### config.mk
export PLATFORM = asap7
export DESIGN_NAME = moore_stream_decoder
export DESIGN_NICKNAME = d
export VERILOG_FILES = /design/src/rtl/moore_pkg.sv /design/src/rtl/moore_word_packer.sv /design/src/rtl/moore_stream_decoder.sv
export SDC_FILE = /design/constraint.sdc
export NUM_CORES = 1
export LEC_CHECK = 0
export BUFFER_PORTS_ARGS = -buffer_cell BUFx2_ASAP7_75t_R
export CAP_MARGIN = 0
export CORE_MARGIN = 0.75
export CORE_UTILIZATION = 57
export CORNER = TC
export CTS_CLUSTER_DIAMETER = 15
export CTS_CLUSTER_SIZE = 14
export DETAILED_ROUTE_END_ITERATION = 12
export GPL_ROUTABILITY_DRIVEN = 0
export HOLD_SLACK_MARGIN = 2.0
export PLACE_DENSITY = 0.77
export SLEW_MARGIN = 20
export SYNTH_ARGS = -nofsm -noshare
export SYNTH_HDL_FRONTEND = slang
export SYNTH_SLANG_ARGS = --single-unit
### constraint.sdc
# times in ps, capacitances in fF
create_clock -name clock -period 250 [get_ports clock]
set_input_delay 37.5 -clock clock [delete_from_list [all_inputs] [get_ports clock]]
set_output_delay 37.5 -clock clock [all_outputs]
set_load 10 [all_outputs]
### src/rtl/moore_pkg.sv
// Shared definitions for the 4-state Moore encoder and its stream decoder.
// State encodings here are the wire format; the encoder must use the same values.
package moore_pkg;

  typedef enum logic [1:0] {
    S0 = 2'b00,
    S1 = 2'b01,
    S2 = 2'b10,
    S3 = 2'b11
  } state_t;

  typedef enum logic {
    SYNC   = 1'b0,
    RESYNC = 1'b1
  } dec_fsm_t;

  localparam int ERR_COUNT_W = 8;

  // Returns {legal, bit}: the encoder input x that moves prev to next.
  function automatic logic [1:0] decode_bit(input state_t prev, input state_t next);
    logic [1:0] result;
    result = 2'b00;
    case (prev)
      S0: begin
        if (next == S3)      result = 2'b11;
        else if (next == S2) result = 2'b10;
      end
      S1: begin
        if (next == S1)      result = 2'b11;
        else if (next == S3) result = 2'b10;
      end
      S2: begin
        if (next == S2)      result = 2'b11;
        else if (next == S3) result = 2'b10;
      end
      S3: begin
        if (next == S0)      result = 2'b11;
        else if (next == S2) result = 2'b10;
      end
      default: result = 2'b00;
    endcase
    return result;
  endfunction

endpackage

### src/rtl/moore_word_packer.sv
// Packs recovered bits LSB-first into WIDTH-bit words and holds each word
// behind a valid/ready handshake; words completed while one is pending are dropped.
module moore_word_packer #(
  parameter int WIDTH = 8,
  localparam int CW = $clog2(WIDTH + 1)
) (
  input  logic             clock,
  input  logic             reset,
  input  logic             bit_valid,
  input  logic             bit_in,
  input  logic             bit_clear,
  input  logic             data_ready,
  output logic [WIDTH-1:0] data_out,
  output logic             data_valid,
  output logic [CW-1:0]    bit_count,
  output logic             overflow
);

  logic [WIDTH-1:0] shift_reg;
  logic [WIDTH-1:0] word_next;
  logic [CW-1:0]    bit_count_reg;
  logic [WIDTH-1:0] data_out_reg;
  logic             data_valid_reg;
  logic             overflow_reg;
  logic             last_bit;
  logic             handshake;
  logic             word_done;

  // Each slot captures the incoming bit when the count points at it, so the
  // first bit of a word always lands in bit 0.
  generate
    for (genvar gi = 0; gi < WIDTH; gi++) begin : g_slot
      assign word_next[gi] = (bit_count_reg == CW'(gi)) ? bit_in : shift_reg[gi];
    end
  endgenerate

  assign last_bit  = (bit_count_reg == CW'(WIDTH - 1));
  assign handshake = data_valid_reg && data_ready;
  assign word_done = bit_valid && !bit_clear && last_bit;

  always_ff @(posedge clock or negedge reset) begin
    if (!reset) begin
      shift_reg      <= '0;
      bit_count_reg  <= '0;
      data_out_reg   <= '0;
      data_valid_reg <= 1'b0;
      overflow_reg   <= 1'b0;
    end else begin
      if (bit_clear) begin
        bit_count_reg <= '0;
      end else if (bit_valid) begin
        shift_reg     <= word_next;
        bit_count_reg <= last_bit ? '0 : bit_count_reg + CW'(1);
      end

      // A word being accepted this cycle frees the output slot for the new one.
      if (word_done && (!data_valid_reg || handshake)) begin
        data_out_reg   <= word_next;
        data_valid_reg <= 1'b1;
      end else begin
        if (handshake) data_valid_reg <= 1'b0;
        if (word_done) overflow_reg   <= 1'b1;
      end
    end
  end

  assign data_out   = data_out_reg;
  assign data_valid = data_valid_reg;
  assign bit_count  = bit_count_reg;
  assign overflow   = overflow_reg;

endmodule

### src/rtl/moore_stream_decoder.sv
// Rebuilds the encoder's serial input from its observed state stream and flags
// illegal transitions. Define MOORE_DEC_ERRCNT_EN to add the saturating err_count output.
module moore_stream_decoder
  import moore_pkg::*;
#(
  parameter int WIDTH = 8,
  localparam int CW = $clog2(WIDTH + 1)
) (
  input  logic             clock,
  input  logic             reset,
  input  logic [1:0]       y_in,
  input  logic             y_valid,
  output logic [WIDTH-1:0] data_out,
  output logic             data_valid,
  input  logic             data_ready,
  output logic [CW-1:0]    bit_count,
  output logic             err,
  output logic             overflow
`ifdef MOORE_DEC_ERRCNT_EN
  ,
  output logic [ERR_COUNT_W-1:0] err_count
`endif
);

  dec_fsm_t   fsm_reg, fsm_next;
  state_t     tracked_reg, tracked_next;
  logic       err_reg, err_next;
  logic [1:0] dec_result;
  logic       bit_valid;
  logic       bit_clear;

  always_ff @(posedge clock or negedge reset) begin
    if (!reset) begin
      fsm_reg     <= SYNC;
      tracked_reg <= S0;
      err_reg     <= 1'b0;
    end else begin
      fsm_reg     <= fsm_next;
      tracked_reg <= tracked_next;
      err_reg     <= err_next;
    end
  end

  // Tracked state always follows the stream, so an illegal jump re-anchors
  // decoding on the state actually observed.
  always_comb begin
    dec_result   = decode_bit(tracked_reg, state_t'(y_in));
    fsm_next     = fsm_reg;
    tracked_next = tracked_reg;
    err_next     = 1'b0;
    bit_valid    = 1'b0;
    bit_clear    = 1'b0;
    if (y_valid) begin
      tracked_next = state_t'(y_in);
      if (dec_result[1]) begin
        bit_valid = 1'b1;
        fsm_next  = SYNC;
      end else begin
        err_next  = 1'b1;
        bit_clear = (fsm_reg == SYNC);
        fsm_next  = RESYNC;
      end
    end
  end

  moore_word_packer #(.WIDTH(WIDTH)) u_packer (
    .clock      (clock),
    .reset      (reset),
    .bit_valid  (bit_valid),
    .bit_in     (dec_result[0]),
    .bit_clear  (bit_clear),
    .data_ready (data_ready),
    .data_out   (data_out),
    .data_valid (data_valid),
    .bit_count  (bit_count),
    .overflow   (overflow)
  );

  assign err = err_reg;

`ifdef MOORE_DEC_ERRCNT_EN
  logic [ERR_COUNT_W-1:0] err_count_reg;

  always_ff @(posedge clock or negedge reset) begin
    if (!reset) begin
      err_count_reg <= '0;
    end else if (err_next && (err_count_reg != {ERR_COUNT_W{1'b1}})) begin
      err_count_reg <= err_count_reg + ERR_COUNT_W'(1);
    end
  end

  assign err_count = err_count_reg;
`endif

endmodule

### asap7_excerpts/config.mk
# Some lines of asap7/config.mk
# A value set with ?= is a default, which the design's own settings replace.
export DONT_USE_CELLS          = *x1p*_ASAP7* *xp*_ASAP7*
export DONT_USE_CELLS          += SDF* ICG*
export MIN_ROUTING_LAYER       ?= M2
export MIN_CLK_ROUTING_LAYER   ?= M4
export MAX_ROUTING_LAYER       ?= M7
### asap7_excerpts/tech.lef
# Some lines of asap7/lef/asap7_tech_1x_201209.lef
LAYER M2
  TYPE ROUTING ;
  DIRECTION HORIZONTAL ;
  WIDTH 0.018 ;
  PITCH 0.045 0.036 ;
END M2
LAYER M3
  TYPE ROUTING ;
  DIRECTION VERTICAL ;
  PITCH 0.036 ;
  WIDTH 0.018 ;
END M3
LAYER M4
  TYPE ROUTING ;
  DIRECTION HORIZONTAL ;
  PITCH 0.048 ;
  WIDTH 0.024 ;
END M4
LAYER M5
  TYPE ROUTING ;
  DIRECTION VERTICAL ;
  PITCH 0.048 ;
  WIDTH 0.024 ;
END M5
LAYER M6
  TYPE ROUTING ;
  DIRECTION HORIZONTAL ;
  PITCH 0.064 ;
  WIDTH 0.032 ;
END M6
LAYER M7
  TYPE ROUTING ;
  DIRECTION VERTICAL ;
  PITCH 0.064 ;
  WIDTH 0.032 ;
  TYPE ROUTING ;
  DIRECTION VERTICAL ;
END M7
# Some lines of asap7/lef/asap7sc7p5t_28_R_1x_220121a.lef
SITE asap7sc7p5t
  CLASS CORE ;
  SIZE 0.054 BY 0.270 ;
END asap7sc7p5t
### asap7_excerpts/setRC.tcl
# Some lines of asap7/setRC.tcl
# kohm/um and fF/um, for estimates until the routed wires are extracted.
set_layer_rc -layer M2 -resistance 4.62311E-02 -capacitance 1.84542E-01
set_layer_rc -layer M3 -resistance 3.63251E-02 -capacitance 1.53955E-01
set_layer_rc -layer M4 -resistance 2.03083E-02 -capacitance 1.89434E-01
set_layer_rc -layer M5 -resistance 1.93005E-02 -capacitance 1.71593E-01
set_layer_rc -layer M6 -resistance 1.18619E-02 -capacitance 1.76146E-01
set_layer_rc -layer M7 -resistance 1.25311E-02 -capacitance 1.47030E-01
set_wire_rc -signal -resistance 3.23151E-02 -capacitance 1.73323E-01
set_wire_rc -clock -resistance 5.13971E-02 -capacitance 1.44549E-01
### asap7_excerpts/cells.lib
/* Excerpt of the cell library that the flow read, with its values unchanged. It holds, for a
   selection of cell families, the type with the most total area after synthesis (run 1). It also
   covers part of the worst setup path after layout (run 1). Delay tables are given for some arcs of
   that path, cut to the rows and columns near its slews and loads. Of an arc's conditions, only
   those that set its delay on the path are kept. All files have the units and conditions of the
   first. Everything else is left out. */
/* asap7/lib/NLDM/asap7sc7p5t_AO_RVT_TT_nldm_211120.lib.gz */
library (asap7sc7p5t_AO_RVT_TT_nldm_211120) {
  delay_model : table_lookup;
  capacitive_load_unit (1,ff);
  leakage_power_unit : "1pW";
  time_unit : "1ps";
  voltage_unit : "1V";
  input_threshold_pct_fall : 50;
  input_threshold_pct_rise : 50;
  nom_temperature : 25;
  nom_voltage : 0.7;
  output_threshold_pct_fall : 50;
  output_threshold_pct_rise : 50;
  slew_lower_threshold_pct_fall : 10;
  slew_lower_threshold_pct_rise : 10;
  slew_upper_threshold_pct_fall : 90;
  slew_upper_threshold_pct_rise : 90;
  operating_conditions (PVT_0P7V_25C) {
    process : 1;
    temperature : 25;
    voltage : 0.7;
  }
  cell (AOI21x1_ASAP7_75t_R) {
    area : 0.11664;
    leakage_power () {
      value : 126.959;
    }
    pin (Y) {
      direction : output;
      function : "(!A1 * !B) + (!A2 * !B)";
      max_capacitance : 23.04;
    }
    pin (A1) {
      direction : input;
      capacitance : 1.11252;
    }
    pin (A2) {
      direction : input;
      capacitance : 0.963289;
    }
    pin (B) {
      direction : input;
      capacitance : 1.13437;
    }
  }
}
/* asap7/lib/NLDM/asap7sc7p5t_OA_RVT_TT_nldm_211120.lib.gz */
library (asap7sc7p5t_OA_RVT_TT_nldm_211120) {
  lu_table_template (delay_template_7x7_x1) {
    variable_1 : input_net_transition;
    variable_2 : total_output_net_capacitance;
  }
  cell (OA21x2_ASAP7_75t_R) {
    area : 0.10206;
    leakage_power () {
      value : 177.822;
    }
    pin (Y) {
      direction : output;
      function : "(A1 * B) + (A2 * B)";
      max_capacitance : 92.16;
    }
    pin (A1) {
      direction : input;
      capacitance : 0.554684;
    }
    pin (A2) {
      direction : input;
      capacitance : 0.584891;
    }
    pin (B) {
      direction : input;
      capacitance : 0.572654;
    }
  }
  cell (OAI21x1_ASAP7_75t_R) {
    area : 0.11664;
    pin (Y) {
      direction : output;
      function : "(!A1 * !A2) + (!B)";
      max_capacitance : 46.08;
      timing () {
        related_pin : "A2";
        timing_sense : negative_unate;
        timing_type : combinational;
        cell_rise (delay_template_7x7_x1) {
          index_1 ("20, 40");
          index_2 ("0.72, 1.44, 2.88");
          values ( \
            "14.1583, 17.2087, 22.8561", \
            "17.7709, 21.4119, 27.9083" \
          );
        }
      }
    }
    pin (A1) {
      direction : input;
      capacitance : 1.1124;
    }
    pin (A2) {
      direction : input;
      capacitance : 0.952497;
    }
    pin (B) {
      direction : input;
      capacitance : 1.25069;
    }
  }
}
/* asap7/lib/NLDM/asap7sc7p5t_SEQ_RVT_TT_nldm_220123.lib */
library (asap7sc7p5t_SEQ_RVT_TT_nldm_220123) {
  lu_table_template (delay_template_7x7) {
    variable_1 : input_net_transition;
    variable_2 : total_output_net_capacitance;
  }
  cell (DFFASRHQNx1_ASAP7_75t_R) {
    area : 0.37908;
    leakage_power () {
      value : 288.555;
    }
    pin (QN) {
      direction : output;
      function : "IQN";
      max_capacitance : 46.08;
      timing () {
        related_pin : "CLK";
        timing_sense : non_unate;
        timing_type : rising_edge;
        cell_fall (delay_template_7x7) {
          index_1 ("40, 80");
          index_2 ("0.72, 1.44, 2.88, 5.76");
          values ( \
            "63.0432, 68.8819, 77.9739, 91.4094", \
            "71.2421, 77.1001, 86.1947, 99.6339" \
          );
        }
      }
    }
    pin (CLK) {
      direction : input;
      capacitance : 0.462899;
    }
    pin (D) {
      direction : input;
      capacitance : 0.561679;
    }
    pin (RESETN) {
      direction : input;
      capacitance : 0.73979;
    }
    pin (SETN) {
      direction : input;
      capacitance : 1.07945;
    }
    ff (IQN,IQNN) {
      clear : "!SETN";
      clocked_on : "CLK";
      next_state : "!D";
      preset : "!RESETN";
    }
  }
}
/* asap7/lib/NLDM/asap7sc7p5t_SIMPLE_RVT_TT_nldm_211120.lib.gz */
library (asap7sc7p5t_SIMPLE_RVT_TT_nldm_211120) {
  lu_table_template (delay_template_7x7_x1) {
    variable_1 : input_net_transition;
    variable_2 : total_output_net_capacitance;
  }
  cell (AND2x2_ASAP7_75t_R) {
    area : 0.08748;
    leakage_power () {
      value : 149.786;
    }
    pin (Y) {
      direction : output;
      function : "(A * B)";
      max_capacitance : 92.16;
    }
    pin (A) {
      direction : input;
      capacitance : 0.483326;
    }
    pin (B) {
      direction : input;
      capacitance : 0.526322;
    }
  }
  cell (OR5x1_ASAP7_75t_R) {
    area : 0.11664;
    pin (Y) {
      direction : output;
      function : "(A) + (B) + (C) + (D) + (E)";
      max_capacitance : 46.08;
      timing () {
        related_pin : "E";
        timing_sense : positive_unate;
        timing_type : combinational;
        cell_fall (delay_template_7x7_x1) {
          index_1 ("5, 10, 20");
          index_2 ("1.44, 2.88");
          values ( \
            "49.9858, 57.2298", \
            "51.051, 58.3369", \
            "52.9409, 60.2208" \
          );
        }
      }
    }
    pin (A) {
      direction : input;
      capacitance : 0.516661;
    }
    pin (B) {
      direction : input;
      capacitance : 0.469667;
    }
    pin (C) {
      direction : input;
      capacitance : 0.468006;
    }
    pin (D) {
      direction : input;
      capacitance : 0.468636;
    }
    pin (E) {
      direction : input;
      capacitance : 0.505944;
    }
  }
  cell (XOR2x2_ASAP7_75t_R) {
    area : 0.16038;
    pin (Y) {
      direction : output;
      function : "(A * !B) + (!A * B)";
      max_capacitance : 92.16;
      timing () {
        related_pin : "A";
        timing_sense : positive_unate;
        timing_type : combinational;
        when : "!B";
        cell_fall (delay_template_7x7_x1) {
          index_1 ("10, 20, 40, 80");
          index_2 ("5.76, 11.52");
          values ( \
            "37.0978, 47.3571", \
            "40.287, 50.5458", \
            "46.8308, 57.1119", \
            "57.1851, 67.6485" \
          );
        }
      }
    }
    pin (A) {
      direction : input;
      capacitance : 0.920837;
    }
    pin (B) {
      direction : input;
      capacitance : 0.972031;
    }
  }
}
Word-level counts from Yosys, hierarchy flattened

Index checks and enable logic that the tools add are counted.

Register bits: 26
Output and inout port bits: 15
Word-level logic and storage cells: 65

Add/subtract/negate cells: 1
Eq/ne operators: 13
Mux-type cells: 26
Bitwise operators: 3
Reduce and logical (&&, ||, !) cells: 14

Operators with widths:

| cell                  | number |
|---|---|
| $eq A4 B3 Y1 const B  | 4 |
| $mux W1               | 16 |
| $mux W2               | 6 |
| $mux W4               | 3 |
| $eq A2 B2 Y1 const B  | 4 |
| $eq A4 B2 Y1 const B  | 2 |
| $pmux W2 S4           | 1 |
| $add A4 B1 Y4 const B | 1 |
| $eq A2 B1 Y1 const B  | 2 |
| $eq A4 B1 Y1 const B  | 1 |
| $logic_and A1 B1 Y1   | 4 |
| $logic_not A2 Y1      | 2 |
| $logic_not A4 Y1      | 1 |
| $reduce_and A2 Y1     | 2 |
| $reduce_bool A2 Y1    | 2 |
| $not A1 Y1            | 3 |
| $logic_not A1 Y1      | 2 |
| $logic_or A1 B1 Y1    | 1 |

Longest topological paths before layout

Gate-level depths: netlist (run 1).

Word-level depth: 12
Depth in mapped cells: 6
Gate-level depth less buffers: 4

Cells and area by module

Synthesis (run 1) repeated with hierarchy kept, for this count alone.

Cell total of the unflattened synthesis: 137
Area total of the unflattened synthesis: 19.610 µm²

Modules (own cells, without submodules):

| module               | instances | cells each | area each (µm²) |
|---|---|---|---|
| moore_word_packer    | 1         | 115        | 16.475 |
| moore_stream_decoder | 1         | 22         | 3.135 |

Least setup slack after synthesis (run 1)

No wires, ideal clock.

Kind: register to register
Start: register u_packer.bit_count_reg[0], in the netlist u_packer.bit_count[0]
End: register u_packer.data_out_reg[5], in the netlist u_packer.data_out[5]
Setup time: 19.1 ps
Arrival: 237.6 ps
Required time: 230.9 ps
Slack: -6.7 ps
Stages on the path, launching flop included: 6
Period minus slack after synthesis: 256.7 ps
Path through: DFFASRHQNx1 -> BUFx2 -> INVx1 -> AND4x1 -> AND2x2 -> OA31x2

Word-level cells in the longest chain between the ends: 3
Elaborated cells between the ends (all ways): 5

Ends and longest elaborated chain:

| item                     | line                    | source |
|---|---|---|
| start: declaration       | moore_word_packer.sv:21 | `logic [CW-1:0] bit_count_reg;` |
| start signal: assignment | moore_word_packer.sv:53 | `bit_count_reg <= last_bit ? '0 : bit_count_reg + CW'(1);` |
| $eq A4 B3 Y1             | moore_word_packer.sv:37 | `assign last_bit = (bit_count_reg == CW'(WIDTH - 1));` |
| $logic_and A1 B1 Y1      | moore_word_packer.sv:39 | `assign word_done = bit_valid && !bit_clear && last_bit;` |
| $logic_and A1 B1 Y1      | moore_word_packer.sv:57 | `if (word_done && (!data_valid_reg \|\| handshake)) begin` |
| end signal: assignment   | moore_word_packer.sv:58 | `data_out_reg <= word_next;` |
| end: declaration         | moore_word_packer.sv:22 | `logic [WIDTH-1:0] data_out_reg;` |

Several ways; a longest one is shown, not always the timed one.
A chain may end at the register's enable or synchronous reset.

Final worst setup path (run 1)

Start: register tracked_reg[1]
End: register u_packer.overflow_reg, in the netlist u_packer.overflow

Word-level cells in the longest chain between the ends: 10
Elaborated cells between the ends (all ways): 15

Ends and longest elaborated chain:

| item                                       | line                       | source |
|---|---|---|
| start: declaration                         | moore_stream_decoder.sv:26 | `state_t tracked_reg, tracked_next;` |
| start signal: assignment                   | moore_stream_decoder.sv:39 | `tracked_reg <= tracked_next;` |
| $eq A2 B2 Y1, or another cell as far along | moore_pkg.sv:23            | `case (prev)` |
| $pmux W2 S4 (*)                            | moore_pkg.sv:23            |  |
| $mux W1                                    | moore_stream_decoder.sv:55 | `if (dec_result[1]) begin` |
| $mux W1                                    | moore_stream_decoder.sv:53 | `if (y_valid) begin` |
| $logic_not A1 Y1                           | moore_word_packer.sv:39    |  |
| $logic_and A1 B1 Y1 (*) (2 in series)      | moore_word_packer.sv:39    |  |
| $logic_and A1 B1 Y1                        | moore_word_packer.sv:57    |  |
| $not A1 Y1 (no source line)                | -                          |  |
| $reduce_and A2 Y1 (no source line) (*)     | -                          |  |
| end signal: assignment                     | moore_word_packer.sv:47    | `overflow_reg <= 1'b0;` |
| end signal: assignment                     | moore_word_packer.sv:62    | `if (word_done) overflow_reg <= 1'b1;` |
| end: declaration                           | moore_word_packer.sv:24    | `logic overflow_reg;` |

Every way passes the cells marked *; elsewhere a longest branch is shown, timed or not.

Cells and area after synthesis (run 1), for the excerpt's cell types

Cells by type:

| library cell                  | number | total area (µm²) |
|---|---|---|
| DFFASRHQNx1                   | 25     | 9.477 |
| AOI21x1                       | 11     | 1.283 |
| OA21x2                        | 11     | 1.123 |
| AND2x2                        | 11     | 0.962 |
| OR5x1                         | 7      | 0.816 |
| XOR2x2                        | 2      | 0.321 |
| OAI21x1                       | 2      | 0.233 |
| types not in the excerpt (18) | 80     | 7.203 |
| all cells                     | 149    | 21.418 |

Cell delays on the worst setup path of the routed design (run 1)

Loads are pin plus wire capacitance. Wire resistance can move a delay away from a plain table lookup.

Kind: register to register
Launch clock arrival: 50.7 ps

Arcs:

| library cell | arc       | edge in and out | input wire delay (ps) | input slew (ps) | fanout | load capacitance (fF) | cell delay (ps) |
|---|---|---|---|---|---|---|---|
| DFFASRHQNx1  | CLK to QN | rise to fall    | 0.0                   | 42.3            | 2      | 1.91                  | 72.2 |
| XOR2x2       | A to Y    | fall to fall    | 0.3                   | 32.0            | 8      | 6.68                  | 45.5 |
| OA31x2       | A3 to Y   | fall to fall    | 0.7                   | 30.7            | 3      | 2.29                  | 32.5 |
| OR5x1        | E to Y    | fall to fall    | 0.2                   | 16.7            | 2      | 2.23                  | 56.2 |
| OAI21x1      | A2 to Y   | fall to rise    | 0.2                   | 27.7            | 1      | 0.61                  | 15.0 |

Arrival: 273.5 ps
Required time: 283.0 ps
Slack: 9.5 ps

==> summary.txt, run 1 <==
Worst setup path
  – Worst path arrival time: roughly 270 ps
  – Critical path launch point type: flip-flop
  – Slowest stage cell, crit path: DFFASRHQNx1
  – Worst path required time: about 280 ps
  – CP Capture Type: flip-flop
  – Worst flop-to-flop path endpoint: u_packer.overflow$_DFFE_PN0P_
  – CP startpoint: tracked_reg[1]$_DFFE_PN0P_
  – Crit path kind: reg -> reg
  – CP Max Fanout: 8
  – Crit-path cells: XOR2x2 > OA31x2 > OR5x1 > OAI21x1
  – Critical Path Sink: u_packer.overflow$_DFFE_PN0P_
  – CP peak stage delay: 72 ps
  – Reg2reg path depth: 4
  – R2r setup slk: about 9.5 ps
  – R2r startpoint: tracked_reg[1]$_DFFE_PN0P_

STA
  – Final period utilization: 0.9620
  – Fin. Hold Viols: 0
  – Setup TNS: 0 ps
  – Max_slew headroom: 0.6473
  – Pins over their slew limit: 0
  – Post-layout min period: ~240 ps
  – Clk_skew: 4.874 ps
  – Slew @ Worst Pin: 112.9 ps
  – Final WS setup: 9.497 ps
  – Fmax: 4158 MHz
  – Setup violations, final: 0
  – Final Hold Slack: between 8 and 9 ps
  – Unrepaired setup endpoints after global routing: no

Synthesis
  – XOR/XNOR Fraction of Synth Area: 0.02246
  – Largest family of logic cells by synthesized area: compound AO/OA/AOI/OAI gates
  – Post-Synthesis Cells: between 100 and 150
  – Leading area contributor after synthesis: DFFASRHQNx1
  – Synth cell types: 25
  – Area contributors post-synth: DFFASRHQNx1, AOI21x1, OA21x2
  – Most common flop cell mapped by yosys: DFFASRHQNx1
  – Top-count cell post-synth: DFFASRHQNx1
  – Post-Syn Area per Cell: between 0.1 and 0.15 um^2
  – Post-synthesis register bit count: 25
  – Mapped Area: between 20 and 25 um^2
  – Seq/Total Area, Yosys: 0.4425
  – Compound-cell area share of the yosys netlist: 0.2355
  – Top cells by count, synth: DFFASRHQNx1, INVx1
  – Synth warn: 1
  – Adder-cell share of the synthesized area: 0
  – Simple logic cell fraction of the synthesized area: 0.2219
  – Top-area cell type share of the netlist area: 0.4425
  – Async SR Flop Fraction: 1.000

Routing
  – Mean routed wirelength per cell: 1.583 um
  – M3 routed WL: just over 200 um
  – DRC: 0
  – DR iter-0 viols: 26
  – DR vias: ~1600
  – Total iterations of the first detailed-routing run: 2
  – M2 Routed Length: between 100 and 150 um
  – DR vias/cell: 6.328
  – DR WL M4: between 30 and 40 um
  – Final wirelength: just under 400 um
  – Antenna Nets Post-Route: 0

Global routing
  – First-pass GRT wire length: about 680 um
  – Vias in the first global route: 1496
  – Gr ovfl total: 0
  – Total track usage: 0.08978
  – Largest net degree at the start of global routing: 26

Min path
  – Hold Path Depth: 2
  – Worst hold path type: in -> reg

Run
  – MaxCap Viol Count: 0

Floorplan
  – Vert. Die Dim: roughly 7.6 um
  – Initial core utilization: 0.5909
  – Core box area: ~36 um^2
  – Width of the die: between 7 and 8 um
  – FP Rows: 22
  – I/O pin count: 21
  – Die area: around 58 um^2

Place
  – Placed inst area: roughly 25 um^2
  – PortBufs: 20
  – Pre-CTS setup slack: around 13 ps
  – DP Wirelength: just under 300 um

Pwr
  – PD cells: 23020 nW/um^2
  – Leakage: ~0.018 uW
  – Maximum vdd ir drop: around 0.0069 V

Finish
  – Max reg flops: 8
  – Area delta synth->final: 22.19%
  – ANT cells: 0
  – Layout cell share with drive strength beyond 1: 0.3744
  – Post-route cell area: roughly 26 um^2
  – Final net count: 210

CTS
  – Clock slew at reported path FFs: 42 ps
  – CTS buffer count: 3
  – CTS root buf: BUFx2
  – H-Tree Depth: 1
  – Clock buffer depth: 2
  – Clk Latency, worst-skew pair: 51 ps
  – Sink Count: 25
  – CTS tree: built

Status
  – Status: complete, no violations
-- report_power, final --
group / total [uW] / leakage [uW] / internal [uW] / switching (uW)
combinational: 357 / 0.0133 / 139 / 218
clock: 51.8 / 0.000273 / 16.4 / 35.4
sequential: 194 / 0.00449 / 165 / 28.2
-- per-stage QoR --
| step | util | instances | total power, uW |
|---|---|---|---|
| finish | 0.7220 | 247 | 602.5 |
| CTS | 0.7168 | 246 | 596.2 |
| global placement | 0.7019 | 239 | 536.7 |
| detailed placement | 0.7019 | 239 | 541.4 |
| global route | 0.7220 | 247 | 621.5 |
| floorplan | - | 173 | 480.5 |
-- worst max-delay path, delay by kind of cell (launching register included) --
family                    cells  cell delay (ps)
AOI/OAI and AO/OA             2               48
DFF                           1               72
and+or+nand+nor               1               56
xor gates and xnor gates      1               45
-- area by class of cell --
cell class,instances,area (um^2)
Multi-Input combinational cell,95,10.28
Fill cell,194,10.07
Sequential cell,25,9.477
Timing Repair Buffer,35,2.858
Tap cell,44,1.283
Tie cell,25,1.094
Inverter,19,0.8894
Clock buffer,4,0.2916
-- cells by family after synthesis --
family,Yosys count
simple gates,50
other cells,1
xor+xnor,3
compound gates,42
flops,25
buf+inv,28
-- worst min path at each step --
stage / from / to
4_1_cts: y_in[1] / tracked_reg[1]$_DFFE_PN0P_
6_report: y_in[1] / tracked_reg[1]$_DFFE_PN0P_
3_5_place_dp: u_packer.overflow$_DFFE_PN0P_ / u_packer.overflow$_DFFE_PN0P_
2_1_floorplan: reset / err$_DFF_PN0_
5_1_grt: y_in[1] / tracked_reg[1]$_DFFE_PN0P_
3_3_place_gp: u_packer.overflow$_DFFE_PN0P_ / u_packer.overflow$_DFFE_PN0P_
-- timing repair --
| action | in CTS | in global routing |
|---|---|---|
| setup buffers | 2 | 1 |
| hold buffers | 1 | 0 |
| endpoints found under the setup margin | 2 | 2 |
| hold endpoints to repair | 25 | 0 |
| gates resized for setup | 0 | 3 |
-- routing by layer --
| metal | up-vias | global-route usage | part of all wire |
|---|---|---|---|
| M1 | 592 | - | - |
| M2 | 855 | 0.2021 | 0.35 |
| M3 | 94 | 0.1814 | 0.53 |
| M4 | 22 | 0.02297 | 0.084 |
| M5 | 0 | 0.03263 | 0.036 |
| M6 | 0 | 0 | 0 |
| M7 | - | 0 | 0 |
-- cells in the final DEF, fill, tap and decap left out, types with 2 or more instances in the layout --
cell | synthesis | final
AND3x1 | 7 | 7
AO21x1 | 11 | 11
INVx1 | 18 | 15
AND4x1 | 6 | 6
OA21x2 | 11 | 11
BUFx2 | 5 | 24
OA31x2 | 5 | 5
INVx2 | 1 | 4
DFFASRHQNx1 | 25 | 25
NAND2x1 | 9 | 9
OAI21x1 | 2 | 2
NOR2x1 | 7 | 7
AOI21x1 | 11 | 11
OR5x1 | 7 | 7
XOR2x2 | 2 | 2
TIEHIx1 | 1 | 25
AND2x2 | 11 | 11
BUFx3 | 3 | 13
(Power assumes the default switching activity.)
==> run 2, diff against run 1 <==
CORE_UTILIZATION = 25   (was 57)
PLACE_DENSITY = 0.41   (was 0.77)
clock period = 210 ps   (was 250 ps; I/O delays follow)
==> run 2 against run 1 <==
- the run now ends with setup timing unresolved
- worst hold slack worse by 5.1 ps
- fmax rose by 3.6%
- cell count is 21% higher
- setup slack got worse by 32 ps
- via count rose by 5.2%
- flip-flop and latch count did not move
- first-iteration DRC count fell by 38%
- wire length grew 22%
- critical path depth did not move
- combinational power is 61% higher
- die area grew 99%
- critical path type unchanged
- largest cell class unchanged
- largest power group unchanged
==> summary.txt, run 2 (synthesis gave the netlist of run 1 again) <==
CTS
  – CTS buffer count: 3
  – CTS tree: built
  – H-Tree Depth: 1
  – Clock buffer depth: 2
  – Sink Count: 25
  – Clock slew at reported path FFs: 45 ps
  – Clk Latency, worst-skew pair: a little over 50 ps
  – CTS root buf: BUFx2

Floorplan
  – Vert. Die Dim: 10.76 um
  – Initial core utilization: 0.2527
  – Width of the die: 10.76 um
  – Core box area: approximately 85 um^2
  – I/O pin count: 21
  – Die area: about 120 um^2
  – FP Rows: 34

Pwr
  – PD cells: approximately 28000 nW/um^2
  – Maximum vdd ir drop: 0.006213 V
  – Leakage: about 0.027 uW

Worst setup path
  – CP Capture Type: flip-flop
  – Worst path arrival time: roughly 270 ps
  – Cell mode on critical path: OA31x2
  – Worst path required time: 251 ps
  – Slowest stage cell, crit path: DFFASRHQNx1
  – Reg2reg path depth: 4
  – Critical path launch point type: flip-flop
  – CP peak stage delay: ~77 ps
  – Crit-path cells: XOR2x2 > OA31x2 > BUFx6f > OA31x2
  – Crit path kind: reg -> reg
  – CP Max Fanout: 12

Finish
  – ANT cells: 0
  – Most frequent cells in the layout: BUFx3, DFFASRHQNx1, TIEHIx1, BUFx2, INVx1
  – Layout cell share with drive strength beyond 1: 0.4655
  – Final net count: 239
  – Area delta synth->final: 46.77%
  – Max reg flops: 8
  – Util after Layout: 0.3708
  – Most common cell after layout, fill and taps aside: BUFx3

Global routing
  – First-pass GRT wire length: 743 um
  – Total track usage: 0.05223
  – Gr ovfl total: 0
  – Vias in the first global route: between 1500 and 2000
  – Largest net degree at the start of global routing: 26

Min path
  – Hold Path Depth: 3
  – Worst hold path type: in -> reg

STA
  – Final WS setup: -22.14 ps
  – Slew @ Worst Pin: between 100 and 150 ps
  – Fin. Hold Viols: 0
  – Final period utilization: 1.105
  – Unrepaired setup endpoints after global routing: yes
  – Pins over their slew limit: 0
  – Fmax: between 4000 and 5000 MHz
  – Post-layout min period: roughly 230 ps
  – Setup violations, final: 24
  – Max_slew headroom: 0.6433
  – Setup TNS: -392.8 ps
  – Clk_skew: about 4.7 ps

Routing
  – DR vias/cell: about 5.5
  – DR iter-0 viols: 16
  – Total iterations of the first detailed-routing run: 2
  – Top routing layer in use: M5
  – M2 Routed Length: around 190 um
  – Final wirelength: ~480 um
  – DRC: 0
  – DR WL M4: 20 um
  – Antenna Nets Post-Route: 0
  – DR vias: around 1600
  – Mean routed wirelength per cell: approximately 1.6 um
  – M3 routed WL: approximately 250 um

Status
  – Failing checks: setup timing
  – Status: finished with violations

Place
  – PortBufs: 20
  – DP Wirelength: between 300 and 400 um

Run
  – MaxCap Viol Count: 0
==> run 2: power by group <==
part           total [uW]  internal, uW  switching, uW
Combinational         575           281            295
Clock                64.2          19.5           44.7
Sequential            228           197           31.1
Total                 868           497            371
==> run 2: final timing paths <==
| check | startpoint | end | slack, ps |
|---|---|---|---|
| min in group asynchronous | reset | u_packer.shift_reg[5]$_DFFE_PN0P_ | 6 |
| max | tracked_reg[1]$_DFFE_PN0P_ | u_packer.shift_reg[6]$_DFFE_PN0P_ | -22 |
| min | data_ready | u_packer.data_valid$_DFFE_PN0P_ | 3 |
| min reg2reg | u_packer.data_out[3]$_DFFE_PN0P_ | u_packer.data_out[3]$_DFFE_PN0P_ | 56 |
| max in group asynchronous | reset | u_packer.bit_count[1]$_DFFE_PN0P_ | 177 |
| max reg2reg | tracked_reg[1]$_DFFE_PN0P_ | u_packer.shift_reg[6]$_DFFE_PN0P_ | -22 |
==> run 2: what timing repair did <==
item / CTS / global route
endpoints found under the hold margin: 26 / 0
pin swaps: 6 / 3
setup buffers: 11 / 4
hold buffers: 2 / 0
resized for setup: 29 / 5
endpoints found under the setup margin: 27 / 28
==> run 2: critical path: cells and delay by family (launching register included) <==
family / cells / cell delay [ps]
xor gates and xnor gates: 1 / 46
AOI/OAI and AO/OA: 2 / 70
buffers and inverters: 1 / 27
DFF: 1 / 77
==> run 2: final cells by class <==
class	instances	area (um^2)
clock buffers	4	0.2916
fillers	419	53.33
inverters	19	1.021
multi-input cells	95	10.66
flip-flops and latches	25	9.477
well taps	68	1.983
tie cells	25	1.094
repair buffers	64	6.911
==> run 2: routing by layer <==
metal,up-vias,track usage
M3,59,0.1146
M5,0,0.01605
M4,13,0.01184
M1,650,-
M6,0,0
M2,922,0.1098
M7,-,0
==> run 2: stage by stage <==
step / instance area [um^2] / instances / total power, uW / setup WS, ps / hold slack (ps)
floorplan: 23.12 / 173 / 589.5 / -21.82 / 10.34
global placement: 28.33 / 279 / 705.0 / -18.92 / 54.43
detailed placement: 28.33 / 279 / 708.2 / -22.20 / 56.07
CTS: 30.97 / 296 / 856.6 / -23.61 / 2.090
global route: 31.43 / 300 / 896.5 / -29.90 / 2.630
finish: 31.43 / 300 / 867.5 / -22.14 / 2.967
==> run 3, diff against run 2 <==
ABC_AREA = 1   (was default)
CTS_CLUSTER_DIAMETER = default   (was 15)
==> run 3 against run 2 <==
- the run still ends with setup timing unresolved
- wire length shrank 5.4%
- die area is 5.5% higher
- sequential power fell by 13%
- combinational power is 28% lower
- fmax fell by 2.7%
- worst hold slack better by 0.58 ps
- register-to-register slack got worse by 6 ps
- total power decreased by 20%
- final area increased by 3.3%
- clock power up 23%
- synthesized area up 6.4%
- flip-flop and latch count is 1 higher
- critical path type unchanged
- highest routed layer unchanged
==> summary.txt, run 3 <==
Status
  – Status: finished with violations
  – Failing checks: setup timing

Finish
  – Final net count: about 260
  – ANT cells: 0
  – Util after Layout: 0.3617
  – Most common cell after layout, fill and taps aside: BUFx3
  – Area delta synth->final: 42.54%
  – Post-route cell area: around 32 um^2
  – Most frequent cells in the layout: BUFx3, DFFASRHQNx1, TIEHIx1, NOR2x1, NAND2x1
  – Final std cells w/o fill: ~320
  – # fillers: 456
  – Layout cell share with drive strength beyond 1: 0.4073

Floorplan
  – Die area: around 120 um^2
  – Core box area: 89.81 um^2
  – FP Rows: 35
  – Width of the die: 11.05 um
  – I/O pin count: 21
  – Vert. Die Dim: around 11 um
  – Initial core utilization: 0.2537

Global routing
  – First-pass GRT wire length: around 700 um
  – Grt M4 use: 0.01316
  – GRT busiest layer: M2
  – Largest net degree at the start of global routing: 27
  – Vias in the first global route: around 1400
  – GRT M3 Usage: 0.08350
  – Total track usage: 0.04495
  – Global Route M2 Usage: 0.1154
  – Gr ovfl total: 0

Synthesis
  – Synth warn: 1
  – Post-Synthesis Cells: about 160
  – Synth cell types: 26
  – Mapped Area: 22.79 um^2
  – Async SR Flop Fraction: 1.000
  – Top-count cell post-synth: DFFASRHQNx1
  – Top-area cell type share of the netlist area: 0.4325
  – Post-Syn Area per Cell: around 0.15 um^2
  – Most common flop cell mapped by yosys: DFFASRHQNx1
  – Top cells by count, synth: DFFASRHQNx1, NOR2x1, NAND2x1, INVx1, OAI21x1
  – Post-synthesis register bit count: 26
  – Seq/Total Area, Yosys: 0.4325
  – Area contributors post-synth: DFFASRHQNx1, OAI21x1, NOR2x1
  – Leading area contributor after synthesis: DFFASRHQNx1

Pwr
  – Comb pwr share: 0.599
  – Total power: between 600 and 700 uW
  – Switching portion of total power: 0.4539
  – PD cells: ~21000 nW/um^2
  – Maximum vdd ir drop: roughly 0.0054 V
  – Leakage: roughly 0.025 uW
  – Net Sw Power: between 300 and 400 uW
  – Int Power: around 380 uW
  – Flop pwr share: 0.287
  – Clock power frac: 0.114

CTS
  – CTS buffer count: 3
  – Clock slew at reported path FFs: between 40 and 50 ps
  – CTS root buf: BUFx2
  – Sink Count: 26
  – CTS tree: built
  – Clk Latency, worst-skew pair: roughly 52 ps
  – Clock buffer depth: 2
  – H-Tree Depth: 1

Routing
  – DR iter-0 viols: 22
  – DR vias/cell: about 5.1
  – Total iterations of the first detailed-routing run: 2
  – Final wirelength: ~450 um
  – DR vias: 1611
  – Antenna Nets Post-Route: 0
  – M3 routed WL: between 200 and 250 um
  – DRC: 0
  – Mean routed wirelength per cell: ~1.4 um
  – M2 Routed Length: about 210 um
  – DR WL M4: roughly 25 um

Worst setup path
  – Crit path kind: reg -> reg
  – Buf/Inv on CP: 1
  – Slowest stage cell, crit path: DFFASRHQNx1
  – Worst path arrival time: approximately 280 ps
  – Dominant delay contributor by cell family on the critical path: flip-flops
  – Worst path required time: approximately 250 ps
  – Critical path launch point type: flip-flop
  – CP Max Fanout: 4
  – CP peak stage delay: 78 ps
  – CP Capture Type: flip-flop
  – Crit-path cells: XOR2x2 > OAI21x1 > NAND2x2 > BUFx3 > OA21x2 > NOR2x1

STA
  – Post-layout min period: roughly 240 ps
  – Unrepaired setup endpoints after global routing: yes
  – Final period utilization: 1.136
  – Final WS setup: -28.63 ps
  – Clk_skew: 5.111 ps
  – Setup TNS: -588.6 ps
  – Setup violations, final: 28
  – Fmax: 4191 MHz
  – Slew @ Worst Pin: around 130 ps
  – Pins over their slew limit: 0
  – Max_slew headroom: 0.6002
  – Fin. Hold Viols: 0

Place
  – DP Wirelength: about 310 um
  – Placed inst area: around 29 um^2
  – PortBufs: 20
  – Cell count after placement: around 290

Run
  – MaxCap Viol Count: 0

Min path
  – Worst hold path type: in -> async
run 3: logic make-up (layout without fill, tap and decap cells):
kind of cell    Yosys count  count (layout)  synth area share
simple gates             56              58            0.2738
other cells               1              26          0.001919
compound gates           43              43            0.2054
buf+inv                  27              93           0.07230
flops                    26              26            0.4325
xor+xnor                  2               2           0.01408
run 3: worst reg2reg max path, stage delays in order, from the launching register on:
cell	delay [ps]
DFFASRHQNx1	78
XOR2x2	34
OAI21x1	25
NAND2x2	27
BUFx3	28
OA21x2	25
NOR2x1	10
run 3: repair_timing:
| action | 4_1_cts | 5_1_grt |
|---|---|---|
| gates cloned | 1 | 3 |
| pin swaps | 4 | 14 |
| setup buffers | 8 | 7 |
| resized for setup | 14 | 14 |
| endpoints found under the setup margin | 27 | 37 |
| hold endpoints to repair | 28 | 0 |
| hold buffers | 4 | 0 |
run 3: power groups by stage:
stage	Sequential, uW	Combinational (uW)	Clock (uW)
2_1_floorplan	201	290	0
3_3_place_gp	207	361	0
3_5_place_dp	206	363	0
4_1_cts	198	395	80.3
5_1_grt	202	434	84.0
6_report	198	413	78.8
run 3: worst paths after layout:
| path | start | slack (ps) | to | cells past startpoint |
|---|---|---|---|---|
| setup / recovery | tracked_reg[1]$_DFFE_PN0P_ | -29 | u_packer.bit_count[2]$_DFFE_PN0P_ | 6 |
| hold / removal | reset | 4 | err$_DFF_PN0_ | 2 |
| setup reg to reg | tracked_reg[1]$_DFFE_PN0P_ | -29 | u_packer.bit_count[2]$_DFFE_PN0P_ | 6 |
| hold reg to reg | fsm_reg$_DFFE_PN0P_ | 58 | fsm_reg$_DFFE_PN0P_ | 1 |
| max in group asynchronous | reset | 172 | u_packer.data_out[0]$_DFFE_PN0P_ | 2 |
| min in group clock | y_in[1] | 11 | tracked_reg[1]$_DFFE_PN0P_ | 3 |
run 3: final cells by class:
type	instances	area, um^2	share of cell area
timing repair buffer	64	5.963	0.1836
multi-input combinational	103	11.75	0.3618
sequential	26	9.856	0.3034
clock buffer	4	0.3937	0.01212
inverter	23	1.196	0.03680
tap	70	2.041	0.06284
tie	26	1.137	0.03501
timing repair inverter	2	0.1458	0.004488
run 3: metal layers:
| metal | part of all wire | vias up |
|---|---|---|
| M5 | 0.011 | 0 |
| M7 | 0 | - |
| M1 | - | 652 |
| M2 | 0.46 | 903 |
| M6 | 0 | 0 |
| M3 | 0.47 | 47 |
| M4 | 0.055 | 9 |
run 3: per-stage QoR:
stage,setup slack (ps),hold WS (ps)
after floorplan,-54.08,10.34
after global placement,-31.49,57.57
after detailed placement,-30.58,56.96
after CTS,-35.59,7.594
after global routing,-36.70,6.932
final,-28.63,3.545
